The PDK used here is IHP SG13G2 with a modified .lib file: the timing, capacitance and power values were changed, while the .lef, .gds and wire RC files are unchanged. All results below are for the modified .lib, and differ from what the original PDK gives.

File: config.mk
export PLATFORM = ihp-sg13g2
export DESIGN_NAME = fft_out_reorder
export DESIGN_NICKNAME = d
export VERILOG_FILES = /design/src/rtl/fft_out_reorder.sv
export SDC_FILE = /design/constraint.sdc
export NUM_CORES = 1
export LEC_CHECK = 0
export BUFFER_PORTS_ARGS = -buffer_cell sg13g2_buf_2
export CAP_MARGIN = 20
export CORE_MARGIN = 25
export CORE_UTILIZATION = 61
export CTS_CLUSTER_SIZE = 6
export DETAILED_ROUTE_END_ITERATION = 16
export GPL_ROUTABILITY_DRIVEN = 0
export LIB_FILES = /design/modified/sg13g2_stdcell_typ_1p20V_25C.lib
export PLACE_DENSITY = 0.81
export SKIP_CTS_REPAIR_TIMING = 1
export SYNTH_ARGS = -nofsm -noshare
export SYNTH_HDL_FRONTEND = slang
export SYNTH_SLANG_ARGS = --single-unit
File: constraint.sdc
create_clock -name clk -period 1.5 [get_ports clk]
set_clock_uncertainty 0.2 [all_clocks]
set_input_delay 0.15 -clock clk [delete_from_list [all_inputs] [get_ports clk]]
set_output_delay 0.15 -clock clk [all_outputs]
set_load 0.02 [all_outputs]
File: src/rtl/fft_out_reorder.sv
// Double-buffered reorder stage: stores 8-point FFT frames in bit-reversed order
// and streams them out in natural frequency order with valid/ready on both sides.
module fft_out_reorder #(
  parameter int unsigned DATA_W = 16,
  parameter int unsigned N_PTS  = 8
) (
  input  logic              clk,
  input  logic              reset,
  input  logic              in_valid,
  output logic              in_ready,
  input  logic [DATA_W-1:0] in_re,
  input  logic [DATA_W-1:0] in_im,
  output logic              out_valid,
  input  logic              out_ready,
  output logic [DATA_W-1:0] out_re,
  output logic [DATA_W-1:0] out_im,
  output logic [2:0]        out_idx,
  output logic              out_last
);

  localparam int unsigned IDX_W = 3;
  localparam logic [IDX_W-1:0] LAST_IDX = IDX_W'(N_PTS - 1);

  typedef enum logic {W_FILL, W_WAIT}  wstate_t;
  typedef enum logic {R_IDLE, R_DRAIN} rstate_t;

  wstate_t wstate, wstate_nxt;
  rstate_t rstate, rstate_nxt;

  logic [DATA_W-1:0] mem_re [2][N_PTS];
  logic [DATA_W-1:0] mem_im [2][N_PTS];

  logic [1:0]       full, full_nxt;
  logic             wbank, wbank_nxt, rbank, rbank_nxt;
  logic [IDX_W-1:0] wcnt, wcnt_nxt, rcnt, rcnt_nxt;
  logic             wr_fire, wr_last, rd_fire, rd_last;

  function automatic logic [IDX_W-1:0] bitrev3(input logic [IDX_W-1:0] a);
    return {a[0], a[1], a[2]};
  endfunction

  assign in_ready = !reset && (wstate == W_FILL) && !full[wbank];
  assign wr_fire  = in_valid && in_ready;
  assign wr_last  = wr_fire && (wcnt == LAST_IDX);
  assign rd_fire  = (rstate == R_DRAIN) && out_ready;
  assign rd_last  = rd_fire && (rcnt == LAST_IDX);

  // Outputs are forced to zero when idle so unreset bank contents never leak out.
  always_comb begin
    out_valid = (rstate == R_DRAIN);
    out_re    = '0;
    out_im    = '0;
    out_idx   = '0;
    out_last  = 1'b0;
    if (out_valid) begin
      out_re   = mem_re[rbank][rcnt];
      out_im   = mem_im[rbank][rcnt];
      out_idx  = rcnt;
      out_last = (rcnt == LAST_IDX);
    end
  end

  // Next-state: the read side looks at next-cycle full flags so a frame completing
  // on this edge is presented on the very next cycle, and drains chain without gaps.
  always_comb begin
    full_nxt   = full;
    wbank_nxt  = wbank ^ wr_last;
    rbank_nxt  = rbank ^ rd_last;
    wcnt_nxt   = wcnt + IDX_W'(wr_fire);
    rcnt_nxt   = rcnt + IDX_W'(rd_fire);
    wstate_nxt = wstate;
    rstate_nxt = rstate;
    if (wr_last) full_nxt[wbank] = 1'b1;
    if (rd_last) full_nxt[rbank] = 1'b0;

    case (wstate)
      W_FILL:  if (wr_last && full_nxt[wbank_nxt]) wstate_nxt = W_WAIT;
      W_WAIT:  if (!full[wbank]) wstate_nxt = W_FILL;
      default: wstate_nxt = W_FILL;
    endcase

    case (rstate)
      R_IDLE:  if (full_nxt[rbank]) rstate_nxt = R_DRAIN;
      R_DRAIN: if (rd_last && !full_nxt[rbank_nxt]) rstate_nxt = R_IDLE;
      default: rstate_nxt = R_IDLE;
    endcase
  end

  always_ff @(posedge clk) begin
    if (reset) begin
      wstate <= W_FILL;
      rstate <= R_IDLE;
      full   <= '0;
      wbank  <= 1'b0;
      rbank  <= 1'b0;
      wcnt   <= '0;
      rcnt   <= '0;
    end else begin
      wstate <= wstate_nxt;
      rstate <= rstate_nxt;
      full   <= full_nxt;
      wbank  <= wbank_nxt;
      rbank  <= rbank_nxt;
      wcnt   <= wcnt_nxt;
      rcnt   <= rcnt_nxt;
    end
  end

  // Sample k of a frame lands at its bit-reversed address, i.e. its natural index.
  always_ff @(posedge clk) begin
    if (wr_fire) begin
      mem_re[wbank][bitrev3(wcnt)] <= in_re;
      mem_im[wbank][bitrev3(wcnt)] <= in_im;
    end
  end

endmodule

File: ihp-sg13g2_excerpts/config.mk
# Excerpt of ihp-sg13g2/config.mk
# A value set with ?= is a default, which the design's own settings replace.
export DONT_USE_CELLS += \
sg13g2_lgcp_1 \
sg13g2_sighold \
sg13g2_slgcp_1 \
sg13g2_dfrbp_2
export IO_PLACER_V ?= Metal2
export IO_PLACER_H ?= Metal3
export MIN_ROUTING_LAYER    ?= Metal2
export MAX_ROUTING_LAYER    ?= Metal5
File: ihp-sg13g2_excerpts/tech.lef
# Excerpt of ihp-sg13g2/lef/sg13g2_tech.lef
LAYER Metal1
  TYPE ROUTING ;
  DIRECTION HORIZONTAL ;
  PITCH 0.42 ;
  WIDTH 0.16 ;
END Metal1
LAYER Metal2
  TYPE ROUTING ;
  DIRECTION VERTICAL ;
  PITCH 0.48 ;
  WIDTH 0.20 ;
END Metal2
LAYER Metal3
  TYPE ROUTING ;
  DIRECTION HORIZONTAL ;
  PITCH 0.42 ;
  WIDTH 0.20 ;
END Metal3
LAYER Metal4
  TYPE ROUTING ;
  DIRECTION VERTICAL ;
  PITCH 0.48 ;
  WIDTH 0.20 ;
END Metal4
LAYER Metal5
  TYPE ROUTING ;
  DIRECTION HORIZONTAL ;
  PITCH 0.42 ;
  WIDTH 0.20 ;
END Metal5
# Excerpt of ihp-sg13g2/lef/sg13g2_stdcell.lef
SITE CoreSite
  CLASS CORE ;
  SIZE 0.48 BY 3.78 ;
END CoreSite
File: ihp-sg13g2_excerpts/setRC.tcl
# Excerpt of ihp-sg13g2/setRC.tcl
# kohm/um and pF/um, for estimates until the routed wires are extracted.
set_layer_rc -layer Metal2 -resistance 2.53519E-03 -capacitance 1.69121E-04
set_layer_rc -layer Metal3 -resistance 1.54329E-03 -capacitance 1.82832E-04
set_layer_rc -layer Metal4 -resistance 6.31424E-04 -capacitance 1.66454E-04
set_layer_rc -layer Metal5 -resistance 6.84051E-04 -capacitance 8.57431E-05
set_wire_rc -signal -resistance 2.07259E-03 -capacitance 1.73072E-04
set_wire_rc -clock -resistance 2.48603E-03 -capacitance 1.44812E-04
File: ihp-sg13g2_excerpts/modified/cells.lib
/* modified .lib: these are not the original PDK's values */
/* An excerpt, not the whole library; the values are the modified ones that the flow read. Cells:
   for some kinds of gate, the type with the most total area after synthesis of the first run. It
   also covers part of the worst setup path after layout of the first run. Delay tables are given
   for some arcs of that path, cut to the rows and columns near its slews and loads. Where several
   tables fit an arc's edges, the slowest sets its delay; tables that set no delay on this path are
   left out. The other tables are samples, cut to their first index points. Other cells, attributes
   and tables are omitted. */
/* /design/modified/sg13g2_stdcell_typ_1p20V_25C.lib (modified) */
library (sg13g2_stdcell_typ_1p20V_25C) {
  delay_model : table_lookup;
  capacitive_load_unit (1,pf);
  leakage_power_unit : "1pW";
  time_unit : "1ns";
  voltage_unit : "1V";
  input_threshold_pct_fall : 50;
  input_threshold_pct_rise : 50;
  nom_voltage : 1.2;
  output_threshold_pct_fall : 50;
  output_threshold_pct_rise : 50;
  slew_lower_threshold_pct_fall : 20;
  slew_lower_threshold_pct_rise : 20;
  slew_upper_threshold_pct_fall : 80;
  slew_upper_threshold_pct_rise : 80;
  power_lut_template (POWER_7x7ds1) {
    variable_1 : input_transition_time;
    variable_2 : total_output_net_capacitance;
  }
  lu_table_template (TIMING_DELAY_7x7ds1) {
    variable_1 : input_net_transition;
    variable_2 : total_output_net_capacitance;
  }
  power_lut_template (passive_POWER_7x1ds1) {
    variable_1 : input_transition_time;
  }
  cell (sg13g2_a21oi_1) {
    area : 9.072;
    cell_leakage_power : 100.74;
    pin (Y) {
      direction : "output";
      function : "!((A1*A2)+B1)";
      max_capacitance : 0.3;
    }
    pin (A1) {
      direction : "input";
      capacitance : 0.00394824;
      rise_capacitance : 0.00391156;
      fall_capacitance : 0.00398492;
    }
    pin (A2) {
      direction : "input";
      capacitance : 0.00399483;
      rise_capacitance : 0.00405552;
      fall_capacitance : 0.00393414;
    }
    pin (B1) {
      direction : "input";
      capacitance : 0.00377056;
      rise_capacitance : 0.00386293;
      fall_capacitance : 0.0036782;
    }
  }
  cell (sg13g2_a21oi_2) {
    area : 14.5152;
    pin (Y) {
      direction : "output";
      function : "!((A1*A2)+B1)";
      max_capacitance : 0.6;
      timing () {
        related_pin : "B1";
        timing_sense : negative_unate;
        timing_type : combinational;
        when : "(A1 * !A2)";
        cell_fall (TIMING_DELAY_7x7ds1) {
          index_1 ("0.0186, 0.0966, 0.174");
          index_2 ("0.001, 0.0468");
          values ( \
            "0.0218443, 0.0805617", \
            "0.043014, 0.130787", \
            "0.0542754, 0.168276" \
          );
        }
      }
    }
    pin (A1) {
      direction : "input";
      capacitance : 0.00761508;
      rise_capacitance : 0.00754312;
      fall_capacitance : 0.00768703;
    }
    pin (A2) {
      direction : "input";
      capacitance : 0.00796517;
      rise_capacitance : 0.00808448;
      fall_capacitance : 0.00784585;
    }
    pin (B1) {
      direction : "input";
      capacitance : 0.00738854;
      rise_capacitance : 0.00757396;
      fall_capacitance : 0.00720311;
    }
  }
  cell (sg13g2_and3_1) {
    area : 12.7008;
    cell_leakage_power : 203.86;
    pin (X) {
      direction : "output";
      function : "(A*B*C)";
      max_capacitance : 0.3;
      timing () {
        related_pin : "A";
        timing_sense : positive_unate;
        timing_type : combinational;
        cell_rise (TIMING_DELAY_7x7ds1) {
          index_1 ("0.0186, 0.0966, 0.174");
          index_2 ("0.001, 0.0234");
          values ( \
            "0.0638293, 0.117511", \
            "0.086407, 0.140451", \
            "0.102843, 0.157976" \
          );
        }
      }
    }
    pin (A) {
      direction : "input";
      capacitance : 0.00291608;
      rise_capacitance : 0.00290789;
      fall_capacitance : 0.00292425;
    }
    pin (B) {
      direction : "input";
      capacitance : 0.00289157;
      rise_capacitance : 0.00294001;
      fall_capacitance : 0.00284313;
    }
    pin (C) {
      direction : "input";
      capacitance : 0.00290085;
      rise_capacitance : 0.0029631;
      fall_capacitance : 0.0028386;
    }
  }
  cell (sg13g2_buf_1) {
    area : 7.2576;
    cell_leakage_power : 121.349;
    pin (X) {
      direction : "output";
      function : "A";
      max_capacitance : 0.3;
      internal_power () {
        related_pin : "A";
        rise_power (POWER_7x7ds1) {
          index_1 ("0.0186, 0.0966, 0.174");
          index_2 ("0.001, 0.0234");
          values ( \
            "0.00474297, 0.00508327", \
            "0.00451773, 0.00479666", \
            "0.00454926, 0.00475388" \
          );
        }
      }
    }
    pin (A) {
      direction : "input";
      capacitance : 0.00224076;
      rise_capacitance : 0.0022698;
      fall_capacitance : 0.00221171;
    }
  }
  cell (sg13g2_buf_2) {
    area : 9.072;
    pin (X) {
      direction : "output";
      function : "A";
      max_capacitance : 0.6;
      timing () {
        related_pin : "A";
        timing_sense : positive_unate;
        timing_type : combinational;
        cell_rise (TIMING_DELAY_7x7ds1) {
          index_1 ("0.174, 0.3294");
          index_2 ("0.001, 0.0468");
          values ( \
            "0.0682851, 0.110449", \
            "0.0886194, 0.133236" \
          );
        }
      }
    }
    pin (A) {
      direction : "input";
      capacitance : 0.00259307;
      rise_capacitance : 0.00263637;
      fall_capacitance : 0.00254976;
    }
  }
  cell (sg13g2_dfrbpq_1) {
    area : 48.9888;
    cell_leakage_power : 842.351;
    pin (Q) {
      direction : "output";
      function : "IQ";
      max_capacitance : 0.3;
    }
    pin (CLK) {
      direction : "input";
      capacitance : 0.00379446;
      rise_capacitance : 0.00406801;
      fall_capacitance : 0.00347532;
      internal_power () {
        rise_power (passive_POWER_7x1ds1) {
          index_1 ("0.0186, 0.0966, 0.174");
          values ( \
            "0.010384, 0.0100209, 0.0100457" \
          );
        }
      }
    }
    pin (D) {
      direction : "input";
      capacitance : 0.00194488;
      rise_capacitance : 0.00193106;
      fall_capacitance : 0.00195872;
    }
    pin (RESET_B) {
      direction : "input";
      capacitance : 0.00696872;
      rise_capacitance : 0.00698233;
      fall_capacitance : 0.00695738;
    }
    ff (IQ,IQN) {
      clear : "RESET_B'";
      clocked_on : "CLK";
      next_state : "D";
    }
  }
  cell (sg13g2_dfrbpq_2) {
    area : 50.8032;
    pin (Q) {
      direction : "output";
      function : "IQ";
      max_capacitance : 0.6;
      timing () {
        related_pin : "CLK";
        timing_sense : non_unate;
        timing_type : rising_edge;
        cell_fall (TIMING_DELAY_7x7ds1) {
          index_1 ("0.0186, 0.0966");
          index_2 ("0.001, 0.0468");
          values ( \
            "0.153452, 0.210835", \
            "0.188023, 0.24534" \
          );
        }
      }
    }
    pin (CLK) {
      direction : "input";
      capacitance : 0.00380731;
      rise_capacitance : 0.00408133;
      fall_capacitance : 0.00348762;
    }
    pin (D) {
      direction : "input";
      capacitance : 0.00194989;
      rise_capacitance : 0.00193626;
      fall_capacitance : 0.00196354;
    }
    pin (RESET_B) {
      direction : "input";
      capacitance : 0.00702909;
      rise_capacitance : 0.00704328;
      fall_capacitance : 0.00701726;
    }
    ff (IQ,IQN) {
      clear : "RESET_B'";
      clocked_on : "CLK";
      next_state : "D";
    }
  }
  cell (sg13g2_inv_1) {
    area : 5.4432;
    cell_leakage_power : 59.853;
    pin (Y) {
      direction : "output";
      function : "!(A)";
      max_capacitance : 0.3;
      timing () {
        related_pin : "A";
        timing_sense : negative_unate;
        timing_type : combinational;
        cell_rise (TIMING_DELAY_7x7ds1) {
          index_1 ("0.0186, 0.0966, 0.174");
          index_2 ("0.001, 0.0234, 0.039");
          values ( \
            "0.0180969, 0.0747093, 0.112761", \
            "0.0350534, 0.112094, 0.151661", \
            "0.0435242, 0.141706, 0.185889" \
          );
        }
      }
    }
    pin (A) {
      direction : "input";
      capacitance : 0.0040431;
      rise_capacitance : 0.00411607;
      fall_capacitance : 0.00397015;
    }
  }
  cell (sg13g2_mux2_1) {
    area : 18.144;
    cell_leakage_power : 307.924;
    pin (X) {
      direction : "output";
      function : "(!S*A0)+(S*A1)";
      max_capacitance : 0.3;
      internal_power () {
        related_pin : "S";
        rise_power (POWER_7x7ds1) {
          index_1 ("0.0186, 0.0966");
          index_2 ("0.001, 0.0234, 0.039");
          values ( \
            "0.00789679, 0.00822791, 0.00825184", \
            "0.00781732, 0.00813166, 0.00818246" \
          );
        }
      }
    }
    pin (A0) {
      direction : "input";
      capacitance : 0.00280836;
      rise_capacitance : 0.00285124;
      fall_capacitance : 0.00276546;
    }
    pin (A1) {
      direction : "input";
      capacitance : 0.00291346;
      rise_capacitance : 0.00295617;
      fall_capacitance : 0.00287074;
    }
    pin (S) {
      direction : "input";
      capacitance : 0.00510081;
      rise_capacitance : 0.00514756;
      fall_capacitance : 0.00505407;
    }
  }
  cell (sg13g2_mux4_1) {
    area : 38.1024;
    pin (X) {
      direction : "output";
      function : "(A0*(!S0*!S1))+(A1*(S0*!S1))+(A2*(!S0*S1))+(A3*(S0*S1))";
      max_capacitance : 0.3;
      timing () {
        related_pin : "S0";
        timing_sense : negative_unate;
        timing_type : combinational;
        when : "(A2 * !A3 * S1)";
        cell_rise (TIMING_DELAY_7x7ds1) {
          index_1 ("0.0186, 0.0966, 0.174");
          index_2 ("0.001, 0.0234");
          values ( \
            "0.108983, 0.158969", \
            "0.13211, 0.182298", \
            "0.147707, 0.197639" \
          );
        }
      }
    }
    pin (A0) {
      direction : "input";
      capacitance : 0.00281022;
      rise_capacitance : 0.00285414;
      fall_capacitance : 0.00276631;
    }
    pin (A1) {
      direction : "input";
      capacitance : 0.00278734;
      rise_capacitance : 0.00282856;
      fall_capacitance : 0.00274613;
    }
    pin (A2) {
      direction : "input";
      capacitance : 0.00280886;
      rise_capacitance : 0.00285103;
      fall_capacitance : 0.00276669;
    }
    pin (A3) {
      direction : "input";
      capacitance : 0.00287124;
      rise_capacitance : 0.00291222;
      fall_capacitance : 0.00283024;
    }
    pin (S0) {
      direction : "input";
      capacitance : 0.00833127;
      rise_capacitance : 0.00992897;
      fall_capacitance : 0.00673357;
    }
    pin (S1) {
      direction : "input";
      capacitance : 0.00506823;
      rise_capacitance : 0.00512403;
      fall_capacitance : 0.00501243;
    }
  }
  cell (sg13g2_nand2_1) {
    area : 7.2576;
    cell_leakage_power : 97.4947;
    pin (Y) {
      direction : "output";
      function : "!(A*B)";
      max_capacitance : 0.3;
      timing () {
        related_pin : "A";
        timing_sense : negative_unate;
        timing_type : combinational;
        cell_rise (TIMING_DELAY_7x7ds1) {
          index_1 ("0.0186, 0.0966, 0.174");
          index_2 ("0.001, 0.0234, 0.039");
          values ( \
            "0.0152211, 0.0581964, 0.0871643", \
            "0.0292828, 0.0867737, 0.116775", \
            "0.0363001, 0.109416, 0.143001" \
          );
        }
      }
    }
    pin (A) {
      direction : "input";
      capacitance : 0.00409802;
      rise_capacitance : 0.00415725;
      fall_capacitance : 0.00403879;
    }
    pin (B) {
      direction : "input";
      capacitance : 0.00422893;
      rise_capacitance : 0.00439636;
      fall_capacitance : 0.00406148;
    }
  }
  cell (sg13g2_nor2b_1) {
    area : 9.072;
    cell_leakage_power : 128.955;
    pin (Y) {
      direction : "output";
      function : "!(A+!B_N)";
      max_capacitance : 0.3;
    }
    pin (A) {
      direction : "input";
      capacitance : 0.003362;
      rise_capacitance : 0.00344699;
      fall_capacitance : 0.00327702;
    }
    pin (B_N) {
      direction : "input";
      capacitance : 0.00260582;
      rise_capacitance : 0.00264055;
      fall_capacitance : 0.0025711;
    }
  }
  cell (sg13g2_nor2b_2) {
    area : 12.7008;
    pin (Y) {
      direction : "output";
      function : "!(A+!B_N)";
      max_capacitance : 0.6;
      timing () {
        related_pin : "B_N";
        timing_sense : positive_unate;
        timing_type : combinational;
        cell_rise (TIMING_DELAY_7x7ds1) {
          index_1 ("0.0186, 0.0966");
          index_2 ("0.001, 0.0468");
          values ( \
            "0.0494911, 0.134809", \
            "0.0734479, 0.15884" \
          );
        }
      }
    }
    pin (A) {
      direction : "input";
      capacitance : 0.0065224;
      rise_capacitance : 0.00670218;
      fall_capacitance : 0.00634263;
    }
    pin (B_N) {
      direction : "input";
      capacitance : 0.00308254;
      rise_capacitance : 0.00313377;
      fall_capacitance : 0.00303131;
    }
  }
  cell (sg13g2_o21ai_1) {
    area : 9.072;
    cell_leakage_power : 173.497;
    pin (Y) {
      direction : "output";
      function : "!((A1+A2)*B1)";
      max_capacitance : 0.3;
      timing () {
        related_pin : "A1";
        timing_sense : negative_unate;
        timing_type : combinational;
        cell_rise (TIMING_DELAY_7x7ds1) {
          index_1 ("0.0186, 0.0966");
          index_2 ("0.001, 0.0234, 0.039");
          values ( \
            "0.0695152, 0.232572, 0.344223", \
            "0.0991622, 0.266273, 0.378219" \
          );
        }
      }
    }
    pin (A1) {
      direction : "input";
      capacitance : 0.00384357;
      rise_capacitance : 0.00394917;
      fall_capacitance : 0.00373797;
    }
    pin (A2) {
      direction : "input";
      capacitance : 0.00380828;
      rise_capacitance : 0.0040214;
      fall_capacitance : 0.00359517;
    }
    pin (B1) {
      direction : "input";
      capacitance : 0.00365898;
      rise_capacitance : 0.00376157;
      fall_capacitance : 0.00355639;
    }
  }
  cell (sg13g2_or3_1) {
    area : 12.7008;
    cell_leakage_power : 145.088;
    pin (X) {
      direction : "output";
      function : "(A+B+C)";
      max_capacitance : 0.3;
      timing () {
        related_pin : "A";
        timing_sense : positive_unate;
        timing_type : combinational;
        cell_rise (TIMING_DELAY_7x7ds1) {
          index_1 ("0.0186, 0.0966, 0.174");
          index_2 ("0.001, 0.0234, 0.039");
          values ( \
            "0.0438984, 0.089894, 0.119617", \
            "0.0717006, 0.117964, 0.14766", \
            "0.0906025, 0.137609, 0.167279" \
          );
        }
      }
    }
    pin (A) {
      direction : "input";
      capacitance : 0.00339844;
      rise_capacitance : 0.0034123;
      fall_capacitance : 0.00338459;
    }
    pin (B) {
      direction : "input";
      capacitance : 0.0033112;
      rise_capacitance : 0.00335934;
      fall_capacitance : 0.00326305;
    }
    pin (C) {
      direction : "input";
      capacitance : 0.00314803;
      rise_capacitance : 0.0032742;
      fall_capacitance : 0.00302188;
    }
  }
  cell (sg13g2_tiehi) {
    area : 7.2576;
    cell_leakage_power : 61.5501;
    pin (L_HI) {
      direction : "output";
      function : "1";
    }
  }
  cell (sg13g2_xnor2_1) {
    area : 14.5152;
    cell_leakage_power : 296.046;
    pin (Y) {
      direction : "output";
      function : "!(A^B)";
      max_capacitance : 0.3;
      timing () {
        related_pin : "A";
        timing_sense : non_unate;
        timing_type : combinational;
        cell_rise (TIMING_DELAY_7x7ds1) {
          index_1 ("0.0186, 0.0966, 0.174");
          index_2 ("0.001, 0.0234");
          values ( \
            "0.0375333, 0.128626", \
            "0.0565371, 0.150822", \
            "0.0683426, 0.169993" \
          );
        }
      }
    }
    pin (A) {
      direction : "input";
      capacitance : 0.00787051;
      rise_capacitance : 0.00791697;
      fall_capacitance : 0.00782404;
    }
    pin (B) {
      direction : "input";
      capacitance : 0.00712363;
      rise_capacitance : 0.00715345;
      fall_capacitance : 0.00709381;
    }
  }
}
(results with the modified .lib)
=== Cells and area after synthesis of the first run, for the excerpt's cell types ===
{| class="wikitable"
|+ Instances and area
! library cell !! count !! area (um2)
|-
| dfrbpq_1 || 524 || 25670.1
|-
| mux2_1 || 547 || 9924.8
|-
| mux4_1 || 128 || 4877.1
|-
| buf_1 || 106 || 769.3
|-
| nand2_1 || 47 || 341.1
|-
| buf_2 || 36 || 326.6
|-
| a21oi_1 || 35 || 317.5
|-
| nor2b_1 || 35 || 317.5
|-
| o21ai_1 || 34 || 308.4
|-
| xnor2_1 || 4 || 58.1
|-
| or3_1 || 4 || 50.8
|-
| inv_1 || 6 || 32.7
|-
| and3_1 || 2 || 25.4
|-
| tiehi || 1 || 7.3
|-
| other types (14) || 87 || 1288.2
|-
| all cells || 1596 || 44314.9
|}

=== Worst setup path after layout of the first run, arc by arc ===
Loads are pin plus wire capacitance. Wire resistance can move a delay away from a plain table lookup.

* Path type: reg2out
* Launch clock arrival: 0.2230 ns

{| class="wikitable"
|+ Arc by arc
! library cell !! pins !! transitions !! wire delay to the input (ns) !! slew at the input (ns) !! fanout !! output load (pF) !! cell delay (ns) !! arrival at the output (ns)
|-
| dfrbpq_2 || CLK to Q || rise to fall || 0.0000 || 0.0136 || 2 || 0.0148 || 0.1684 || 0.3915
|-
| buf_2 || A to X || fall to fall || 0.0001 || 0.0328 || 5 || 0.0249 || 0.0578 || 0.4493
|-
| buf_4 || A to X || fall to fall || 0.0002 || 0.0290 || 4 || 0.0447 || 0.0556 || 0.5050
|-
| mux4_1 || S0 to X || fall to rise || 0.0024 || 0.0283 || 1 || 0.0047 || 0.1202 || 0.6276
|-
| nor2b_2 || B_N to Y || rise to rise || 0.0000 || 0.0253 || 1 || 0.0104 || 0.0691 || 0.6966
|-
| a21oi_2 || B1 to Y || rise to fall || 0.0001 || 0.0394 || 1 || 0.0068 || 0.0358 || 0.7326
|-
| o21ai_1 || A1 to Y || fall to rise || 0.0001 || 0.0499 || 1 || 0.0248 || 0.2554 || 0.9881
|-
| buf_2 || A to X || rise to rise || 0.0009 || 0.2849 || 1 || 0.0240 || 0.1045 || 1.0936
|}

* Data arrival time: 1.0941 ns
* Data required time: 1.1500 ns
* Setup slack: 0.0559 ns

(results with the modified .lib)
==> impl_results.md, run 1 <==
* Avg WL per Cell at 32.88 microns
* H-tree depth at 4
* Metal4 Resource Use GR at 0.001284
* DIE HEIGHT at ~320 microns
* Fmax at 692.5 MHz
* Min-Delay Path Class: primary input to flop
* DR iter-0 viols at 679
* First-pass GRT wire length at between 100000 and 150000 microns
* Total GRT Usage at 0.09910
* Setup TNS at 0 ns
* Final period util at 0.9627
* Synth Instances at roughly 1.6k
* Layout Nets at roughly 2.4k
* Pin count of the biggest net entering global routing at 17
* Core area at between 70000 and 80000 sq um
* Status: finished, violations left
* Initial Util at 0.6231
* CTS tree: built
* Crit. End Element: output pin
* Vias in the first global route at around 16k
* Netlist cell types at 28
* Die Area at approximately 100000 sq um
* Crit path required time at about 1.2 ns
* DR pass1 iterations at 5
* Util after Layout at 0.7699
* Clock Pin Slew Worst Setup and Hold Paths at 0.01 ns
* Max_cap viols at 0
* Crit path time final at 1.444 ns
* RSZ-0062 raised after global routing: true
* CP Launch Type: flop
* Register bit total from synthesis at between 500 and 600
* Busiest grt layer: Metal2
* Via density per instance at 5.972
* Final hold slack at between 0.01 and 0.015 ns
* Pleak at roughly 1800 nW
* Antenna-violating nets left at 0
* Synth-to-layout area growth at 23.57%
* Skew-Pair Late Insertion Delay at 0.22 ns
* Via count at about 14k
* Die width at ~320 microns
* Antenna violations before repair at 0
* Syn. warnings at 1
* Crit Path Class: flop to output pin
* Row cnt at 70
* Slew Limit Headroom at 0.8864
* Final setup fails at 0
* Failing checks: fanout limit
* HPWL after detailed placement at about 56000 microns
* Placement Setup Slack at between 0.1 and 0.15 ns
* DRC at 0
* Slew @ Worst Pin at 0.2849 ns
* Slew Viols, Final at 0
* Layout cell share with drive strength beyond 1 at 0.1307
* Max Root-Sink Buffers at 3
* Final Hold Fails at 0
* Clk sink count at 524
* Grt ovf at 0
* Num ports at 74
* Final Power at ~35 mW
* Seq/Total Area, Yosys at 0.5793
* Grt Metal3 use at 0.1552
* Max-fanout violation count at 1
* Fillers at around 2.4k
* Tapcells at 0
* Primary FF master, synth: dfrbpq_1
* Synth Cell Area at 44310 sq um
* P per Cell Area at 645.5 nW/um^2
* CP arrival at between 1 and 1.5 ns
* N_diodes at 0
* GRT Metal2 Usage at 0.2493
* Port buffer count at 73
* Total length of routed wires at between 70000 and 80000 microns
* Final worst slack at 0.05593 ns
* CTS Root Cell: buf_8
* Avg Inst Size Synth at ~28 sq um
* CP Max Fanout at 5
* CTS Buf Count at about 110
* Maximum vdd ir drop at between 0.01 and 0.015 V
[kinds of logic after synthesis]
kind of cell	share of synthesized area
buf+inv	0.04573
compound gates	0.01478
mux	0.3340
xor+xnor	0.002293
simple gates	0.02375
other cells	0.0001638
flops	0.5793
[final timing paths]
kind	to	cells after the start	slack (ns)	startpoint
worst max register to register	mem_re[0][90]	6	0.11	wbank
worst min register to register	mem_re[1][117]	1	0.05	mem_re[1][117]
worst max-delay path	out_re[13]	7	0.06	rbank
worst min-delay path	full[1]	5	0.01	in_valid
[area by class of cell]
class	count	area [sq um]	share of cell area
clock buffer	113	5104	0.09321
clock inverter	1	10.89	0.0001988
inverter	6	32.66	0.0005964
multi-input combinational	875	16680	0.3045
sequential	524	25680	0.4689
tie	524	3803	0.06945
timing repair buffer	352	3455	0.06309
[cell usage after synthesis (2+ instances only)]
cell type	number	area share
nand3_1	4	0.00082
nor3_1	2	0.00041
nor2_1	15	0.0025
nor3_2	3	0.0011
xor2_1	3	0.00098
inv_1	6	0.00074
nor4_1	2	0.00049
buf_2	36	0.0074
buf_1	106	0.017
o21ai_1	34	0.0070
buf_8	12	0.0064
and2_1	2	0.00041
and3_1	2	0.00057
or3_1	4	0.0011
nor2b_1	35	0.0072
nand4_1	4	0.00098
xnor2_1	4	0.0013
mux4_1	128	0.11
nand2_1	47	0.0077
a21oi_1	35	0.0072
a221oi_1	2	0.00066
buf_4	33	0.011
dfrbpq_1	524	0.58
buf_16	3	0.0031
mux2_1	547	0.22
[critical path, stage by stage, from the launching register on]
cell	delay [ns]
dfrbpq_2	0.17
buf_2	0.06
buf_4	0.06
mux4_1	0.12
nor2b_2	0.07
a21oi_2	0.04
o21ai_1	0.26
buf_2	0.10
[per-stage QoR]
stage | instance area, sq um | cells
2_1_floorplan | 48110 | 2119
3_3_place_gp | 48820 | 2246
3_5_place_dp | 48820 | 2246
4_1_cts | 53940 | 2360
5_1_grt | 54760 | 2395
6_report | 54760 | 2395
[cells in the final DEF (no fill, tap or decap), types with 6 or more instances in the layout]
cell type	n
a21oi_1	25
a21oi_2	10
buf_1	138
buf_16	112
buf_2	140
buf_4	34
buf_8	6
dfrbpq_1	520
dlygate4sd3_1	35
inv_1	6
mux2_1	547
mux4_1	128
nand2_1	47
nor2_1	15
nor2b_1	32
o21ai_1	34
tiehi	524
[metal layers]
layer	up-vias	wire, microns
Metal1	7426	-
Metal2	6699	44030
Metal3	179	33520
Metal4	0	1191
Metal5	-	0
[report_power, final]
group,internal (mW),switching (mW)
clock,9.05,5.22
combinational,1.06,0.858
sequential,18.9,0.287
total,29.0,6.37
[registers in the layout, summed over array words and instances (netlist names)]
name and count:
mem_im 256, mem_re 256, rcnt 3, wcnt 3, full 2, out_valid 1
rbank 1, wbank 1, wstate 1
Note: power is estimated with default switching activity, not from simulation.
==> run 2: changes to the inputs <==
==> constraint.sdc (replaced) <==
create_clock -name clk -period 1.5 [get_ports clk]
set_clock_uncertainty 0.2 [all_clocks]
set_input_delay 0.3 -clock clk [delete_from_list [all_inputs] [get_ports clk]]
set_output_delay 0.3 -clock clk [all_outputs]
set_load 0.02 [all_outputs]
(results with the modified .lib)
==> run 2 against run 1 <==
Global-route usage grew 0.36 points. Worst hold slack gained 0.024 ns. Highest routed layer is now Metal5. The run ends with fanout limit, setup timing unresolved. Count of clock-buffer cells in the layout is the same. First-iteration DRC count grew 20%. Maximum frequency shrank 6.9%. Register-to-register slack is essentially flat. Critical path type unchanged. Critical path depth is the same. Sequential power is essentially flat.
==> impl_results.md, run 2 (synthesis results as in run 1) <==
* Commonest non-fill, non-tap cells in the layout: mux2_1, tiehi, dfrbpq_1
* Num ports at 74 (unchanged)
* Crit. End Element: output pin
* CTS tree: built
* Final Hold Fails at 0 (unchanged)
* Die Area at 102100 sq um (unchanged)
* Avg WL per Cell at 34.42 microns (+4.7%)
* Layout cell share with drive strength beyond 1 at 0.1654 (+0.03468)
* Slew Viols, Final at 0 (unchanged)
* Synth-to-layout area growth at 27.41%
* DR pass1 iterations at 5 (unchanged)
* Crit path required time at 1.00 ns (-0.15 ns)
* Row cnt at 70 (unchanged)
* Placed Instances at 2266 (+0.89%)
* CP Max Fanout at 7 (+2)
* Crit Path Class: flop to output pin
* Core area at 71120 sq um (unchanged)
* Largest stage delay on the critical path at 0.21 ns (-0.05 ns)
* Fmax at 644.5 MHz (-6.9%)
* Grt ovf at 0 (unchanged)
* CP arrival at 1.05 ns (-0.04 ns)
* Max-fanout violation count at 1 (unchanged)
* Non-Filler Instances at 2443 (+2.0%)
* Slew @ Worst Pin at 0.2273 ns (-0.05769 ns)
* Util after Layout at 0.7939 (+0.02395)
* CTS Buf Count at 105 (unchanged)
* H-tree depth at 4 (unchanged)
* CTS Root Cell: buf_8
* Critical-path cell list: buf_8 > buf_16 > mux4_1 > nor2b_2 > a21oi_2 > o21ai_1 > buf_2
* Final setup fails at 21 (+21)
* DR iter-0 viols at 813 (+20%)
* Antenna violations before repair at 0 (unchanged)
* DIE HEIGHT at 319.5 microns (unchanged)
* Failing checks: fanout limit, setup timing
* Clk sink count at 524 (unchanged)
* Skew-Pair Late Insertion Delay at 0.23 ns (about the same)
* Biggest regs: mem_im: 256 flops, mem_re: 256 flops
* Antenna-violating nets left at 0 (unchanged)
* Status: finished, violations left
* Slowest library cell on the worst path: o21ai_1
* Final worst slack at -0.05160 ns (-0.1075 ns)
* Slew Limit Headroom at 0.9094 (+0.02301)
* Max Root-Sink Buffers at 3 (unchanged)
* Min-Delay Path Class: primary input to flop
* Vias in the first global route at 16.00k (+1.5%)
* Via density per instance at 6.118 (+2.4%)
* Pin count of the biggest net entering global routing at 17 (unchanged)
* Commonest non-fill, non-tap cell in the layout: mux2_1
* Final period util at 1.034 (+0.07169)
* Final hold slack at 0.03639 ns (+0.02441 ns)
* Layout Nets at 2472 (+2.0%)
* Total GRT Usage at 0.1027 (+0.003555)
* Initial Util at 0.6231 (unchanged)
* Crit path time final at 1.552 ns (+0.1075 ns)
* Pleak at 1736 nW (-2.5%)
* Tapcells at 0 (unchanged)
* Port buffer count at 73 (unchanged)
* First-pass GRT wire length at 122500 microns (+2.6%)
* Die width at 319.5 microns (unchanged)
* Max_cap viols at 0 (unchanged)
* Total length of routed wires at 84090 microns (+6.8%)
* HPWL after detailed placement at 57970 microns (+4.5%)
* Maximum vdd ir drop at 0.007554 V (-29%)
* N_diodes at 0 (unchanged)
* Clock Pin Slew Worst Setup and Hold Paths at 0.01 ns (about the same)
* RSZ-0062 raised after global routing: true
* Via count at 14.95k (+4.5%)
* P per Cell Area at 629.1 nW/um^2 (-2.5%)
* DRC at 0 (unchanged)
* CP Launch Type: flop
run 2: path summary, 6_finish.rpt:
kind | startpoint | to | slack [ns] | depth (start not counted)
hold / removal | in_re[13] | mem_re[1][125] | 0.04 | 2
setup / recovery | rbank | out_re[8] | -0.05 | 7
hold reg to reg | mem_re[0][4] | mem_re[0][4] | 0.05 | 1
setup reg to reg | wbank | mem_re[0][26] | 0.10 | 6
run 2: layout make-up:
| cell class | instances | area [sq um] |
|---|---|---|
| fillers | 2265 | 14660 |
| inverters | 6 | 32.66 |
| flip-flops and latches | 524 | 25680 |
| clock inverters | 1 | 10.89 |
| tie cells | 524 | 3803 |
| clock buffers | 113 | 5104 |
| multi-input cells | 875 | 16890 |
| repair buffers | 400 | 4942 |
run 2: power by group:
| part | switching (mW) | internal [mW] |
|---|---|---|
| Clock | 5.24 | 9.05 |
| Sequential | 0.297 | 18.9 |
| Combinational | 0.902 | 1.16 |
run 2: metal layers:
layer	wire length, microns	vias up	part of all wire	global-route usage
Metal4	1986	2	0.024	0.001574
Metal2	46580	7135	0.55	0.2587
Metal1	-	7537	-	-
Metal3	35520	272	0.42	0.1603
Metal5	8	-	0.000095	0
run 2: metrics by stage:
step	instance area, sq um	TNS (ns)	power [mW]	setup WS, ns
CTS	54200	-3.074	35.24	-0.1302
global placement	49090	0	20.89	0.1092
floorplan	48110	0	20.60	0.2172
detailed placement	49090	0	20.96	0.07627
finish	56460	-0.3350	35.52	-0.05160
global route	56460	-2.827	36.29	-0.1299
run 2: worst max-delay path, delay by kind of cell (launching register included):
| kind | cells | cell delay (ns) |
|---|---|---|
| AOI/OAI and AO/OA | 2 | 0.24 |
| buffers and inverters | 3 | 0.21 |
| DFF | 1 | 0.17 |
| muxes | 1 | 0.13 |
| and+or+nand+nor | 1 | 0.07 |
==> run 3: changes to the inputs <==
CORE_UTILIZATION = 60   (was 61)
CTS_CLUSTER_SIZE = 8   (was 6)
PLACE_DENSITY = 0.8   (was 0.81)
(results with the modified .lib)
==> run 3 against run 2 <==
The flow still finishes with violations (fanout limit, setup timing). Combinational power hardly changed. Utilization is 2.9 points lower. Sequential share of layout area is 0.64 points higher. Global-route usage is 0.41 points lower. Register-to-register slack better by 0.04 ns. First-iteration DRC count is 27% lower. Clock power is 11% lower. Final area is 1.4% lower. Flip-flop and latch count stayed put. Count of clock-buffer cells in the layout is 16 lower. Largest cell class unchanged. Largest power group unchanged. Highest routed layer unchanged.
==> impl_results.md, run 3 (synthesis results as in run 1) <==
* Status: finished, violations left
* Layout Nets at 2461 (-0.44%)
* Max-fanout violation count at 1 (unchanged)
* Cell internal pwr at 27.80 mW (-4.4%)
* Clock Power Share at 0.375 (-0.028)
* Crit path time final at 1.516 ns (-0.03587 ns)
* Seq pwr share at 0.565 (+0.026)
* CP startpoint: rbank
* Antenna-violating nets left at 0 (unchanged)
* Final Hold Fails at 0 (unchanged)
* FF-to-FF setup slack at 0.14 ns (+0.04 ns)
* Tapcells at 0 (unchanged)
* Fmax at 659.7 MHz (+2.4%)
* Placement Setup Slack at 0.04885 ns (-0.02741 ns)
* Util after Layout at 0.7649 (-0.02895)
* CP dominant cell by count: buf_2
* Max Root-Sink Buffers at 3 (unchanged)
* Non-Filler Instances at 2438 (-0.20%)
* Final setup fails at 4 (-81%)
* Failing checks: fanout limit, setup timing
* Synth-to-layout area growth at 25.63%
* Die Area at 103500 sq um (+1.4%)
* Final period util at 1.010 (-0.02391)
* Pin count of the biggest net entering global routing at 17 (unchanged)
* Avg WL per Cell at 33.09 microns (-3.9%)
* Antenna violations before repair at 0 (unchanged)
* Clock Pin Slew Worst Setup and Hold Paths at 0.01 ns (about the same)
* Commonest non-fill, non-tap cells in the layout: mux2_1, tiehi, dfrbpq_1
* P per Cell Area at 608.9 nW/um^2 (-3.2%)
* Via density per instance at 6.031 (-1.4%)
* Clk sink count at 524 (unchanged)
* Critical-path cell list: buf_2 > buf_8 > buf_2 > buf_16 > mux4_1 > nor2b_2 > a21oi_2 > o21ai_1 > buf_2
* Min-Delay Path Class: primary input to flop
* H-tree depth at 4 (unchanged)
* WP buf/inv at 5 (+2)
* Sw Share at 0.1799 (-0.001521)
* Commonest non-fill, non-tap cell in the layout: mux2_1
* Row cnt at 71 (+1.4%)
* WL Metal2 at 45010 microns (-3.4%)
* Num ports at 74 (unchanged)
* DR iter-0 viols at 591 (-27%)
* Die width at 321.8 microns (+0.70%)
* Skew-Pair Late Insertion Delay at 0.22 ns (about the same)
* Placed Instances at 2267 (+0.044%)
* N_diodes at 0 (unchanged)
* Worst Reg-to-Reg Cells at 6 (unchanged)
* Port buffer count at 73 (unchanged)
* Via count at 14.70k (-1.6%)
* RSZ-0062 raised after global routing: true
* Layout cell share with drive strength beyond 1 at 0.1587 (-0.006634)
* Slew Viols, Final at 0 (unchanged)
* Max_cap viols at 0 (unchanged)
* CP Max Fanout at 7 (unchanged)
* Vias in the first global route at 15.80k (-1.2%)
* Crit path required time at 1.00 ns (about the same)
* CP Launch Type: flop
* Hold Path Sink: mem_re[1][21]
* Maximum vdd ir drop at 0.01339 V (+77%)
* Slew Limit Headroom at 0.8962 (-0.01316)
* DRC at 0 (unchanged)
* Metal4 WL at 1503 microns (-24%)
* Slowest library cell on the worst path: dfrbpq_2
* Combinational fraction of design power at 0.060 (+0.002)
* Initial Util at 0.6088 (-0.01421)
* Crit Path Class: flop to output pin
* Top Metal Used: Metal5
* HPWL after detailed placement at 57160 microns (-1.4%)
* Worst R2R End: mem_im[0][91]
* Delay-heaviest family, CP: buffers and inverters
* CTS tree: built
* Total GRT Usage at 0.09852 (-0.004135)
* Core area at 72780 sq um (+2.3%)
* Final worst slack at -0.01573 ns (+0.03587 ns)
* Hold Path Depth at 2 (unchanged)
* Worst r2r src: wbank
* CP arrival at 1.02 ns (-0.03 ns)
* Pleak at 1863 nW (+7.3%)
* DIE HEIGHT at 321.8 microns (+0.70%)
* First-pass GRT wire length at 119300 microns (-2.6%)
* Biggest regs: mem_im: 256 flops, mem_re: 256 flops
* Slew @ Worst Pin at 0.2602 ns (+0.03299 ns)
* Wire length on Metal3 at 34110 microns (-4.0%)
* DR pass1 iterations at 4 (-1)
* Crit. End Element: output pin
* Largest stage delay on the critical path at 0.17 ns (-0.04 ns)
* CTS Root Cell: buf_8
* Grt ovf at 0 (unchanged)
* NetSw at 6.098 mW (-5.4%)
* CTS Buf Count at 83 (-21%)
* Hold Crit Start: in_re[5]
* Total length of routed wires at 80670 microns (-4.1%)
## run 3: cell count changes in the layout (fill, tap and decap cells not counted)
cell | before | now
a21oi_1 | 5 | 4
a21oi_2 | 30 | 31
buf_1 | 156 | 173
buf_16 | 134 | 113
buf_2 | 135 | 128
buf_4 | 32 | 38
buf_8 | 32 | 31
dlygate4sd3_1 | 24 | 25
nand2_1 | 45 | 41
nand2_2 | 2 | 6
nor2_1 | 15 | 14
nor2_2 | 0 | 1
## run 3: routing by layer
metal / track usage / up-vias
Metal1: - / 7500
Metal2: 0.2479 / 6961
Metal4: 0.001480 / 4
Metal5: 0 / -
Metal3: 0.1541 / 238
## run 3: power groups by stage
stage	Clock (mW)	Combinational, mW	Sequential [mW]
after floorplan	0	1.50	19.1
after global placement	0	1.69	19.2
after detailed placement	0	1.73	19.2
after CTS	12.7	1.76	19.2
after global routing	13.3	2.20	19.2
final	12.7	2.04	19.2
## run 3: metrics by stage
step | TNS [ns] | hold slack, ns | cell area, sq um | power [mW]
floorplan | 0 | 0.04224 | 48110 | 20.60
global placement | 0 | 0.04923 | 49100 | 20.88
detailed placement | 0 | 0.05019 | 49100 | 20.95
CTS | -3.059 | -0.03446 | 53490 | 33.63
global route | -1.583 | 0.005978 | 55670 | 34.66
finish | -0.03099 | 0.02928 | 55670 | 33.90
## run 3: cell type report
cell class | instances | area [sq um]
Sequential cell | 524 | 25680
Clock inverter | 1 | 10.89
Multi-Input combinational cell | 875 | 16910
Inverter | 6 | 32.66
Timing Repair Buffer | 411 | 4855
Clock buffer | 97 | 4378
Fill cell | 2503 | 17110
Tie cell | 524 | 3803
## run 3: how the worst max path moves through the flow
stage | end | slack (ns) | cells past startpoint
finish | out_im[6] | -0.02 | 9
global route | out_re[9] | -0.09 | 7
CTS | out_im[13] | -0.15 | 7
detailed placement | mem_im[0][83] | 0.05 | 7
global placement | mem_re[0][90] | 0.07 | 7
floorplan | out_im[10] | 0.22 | 6
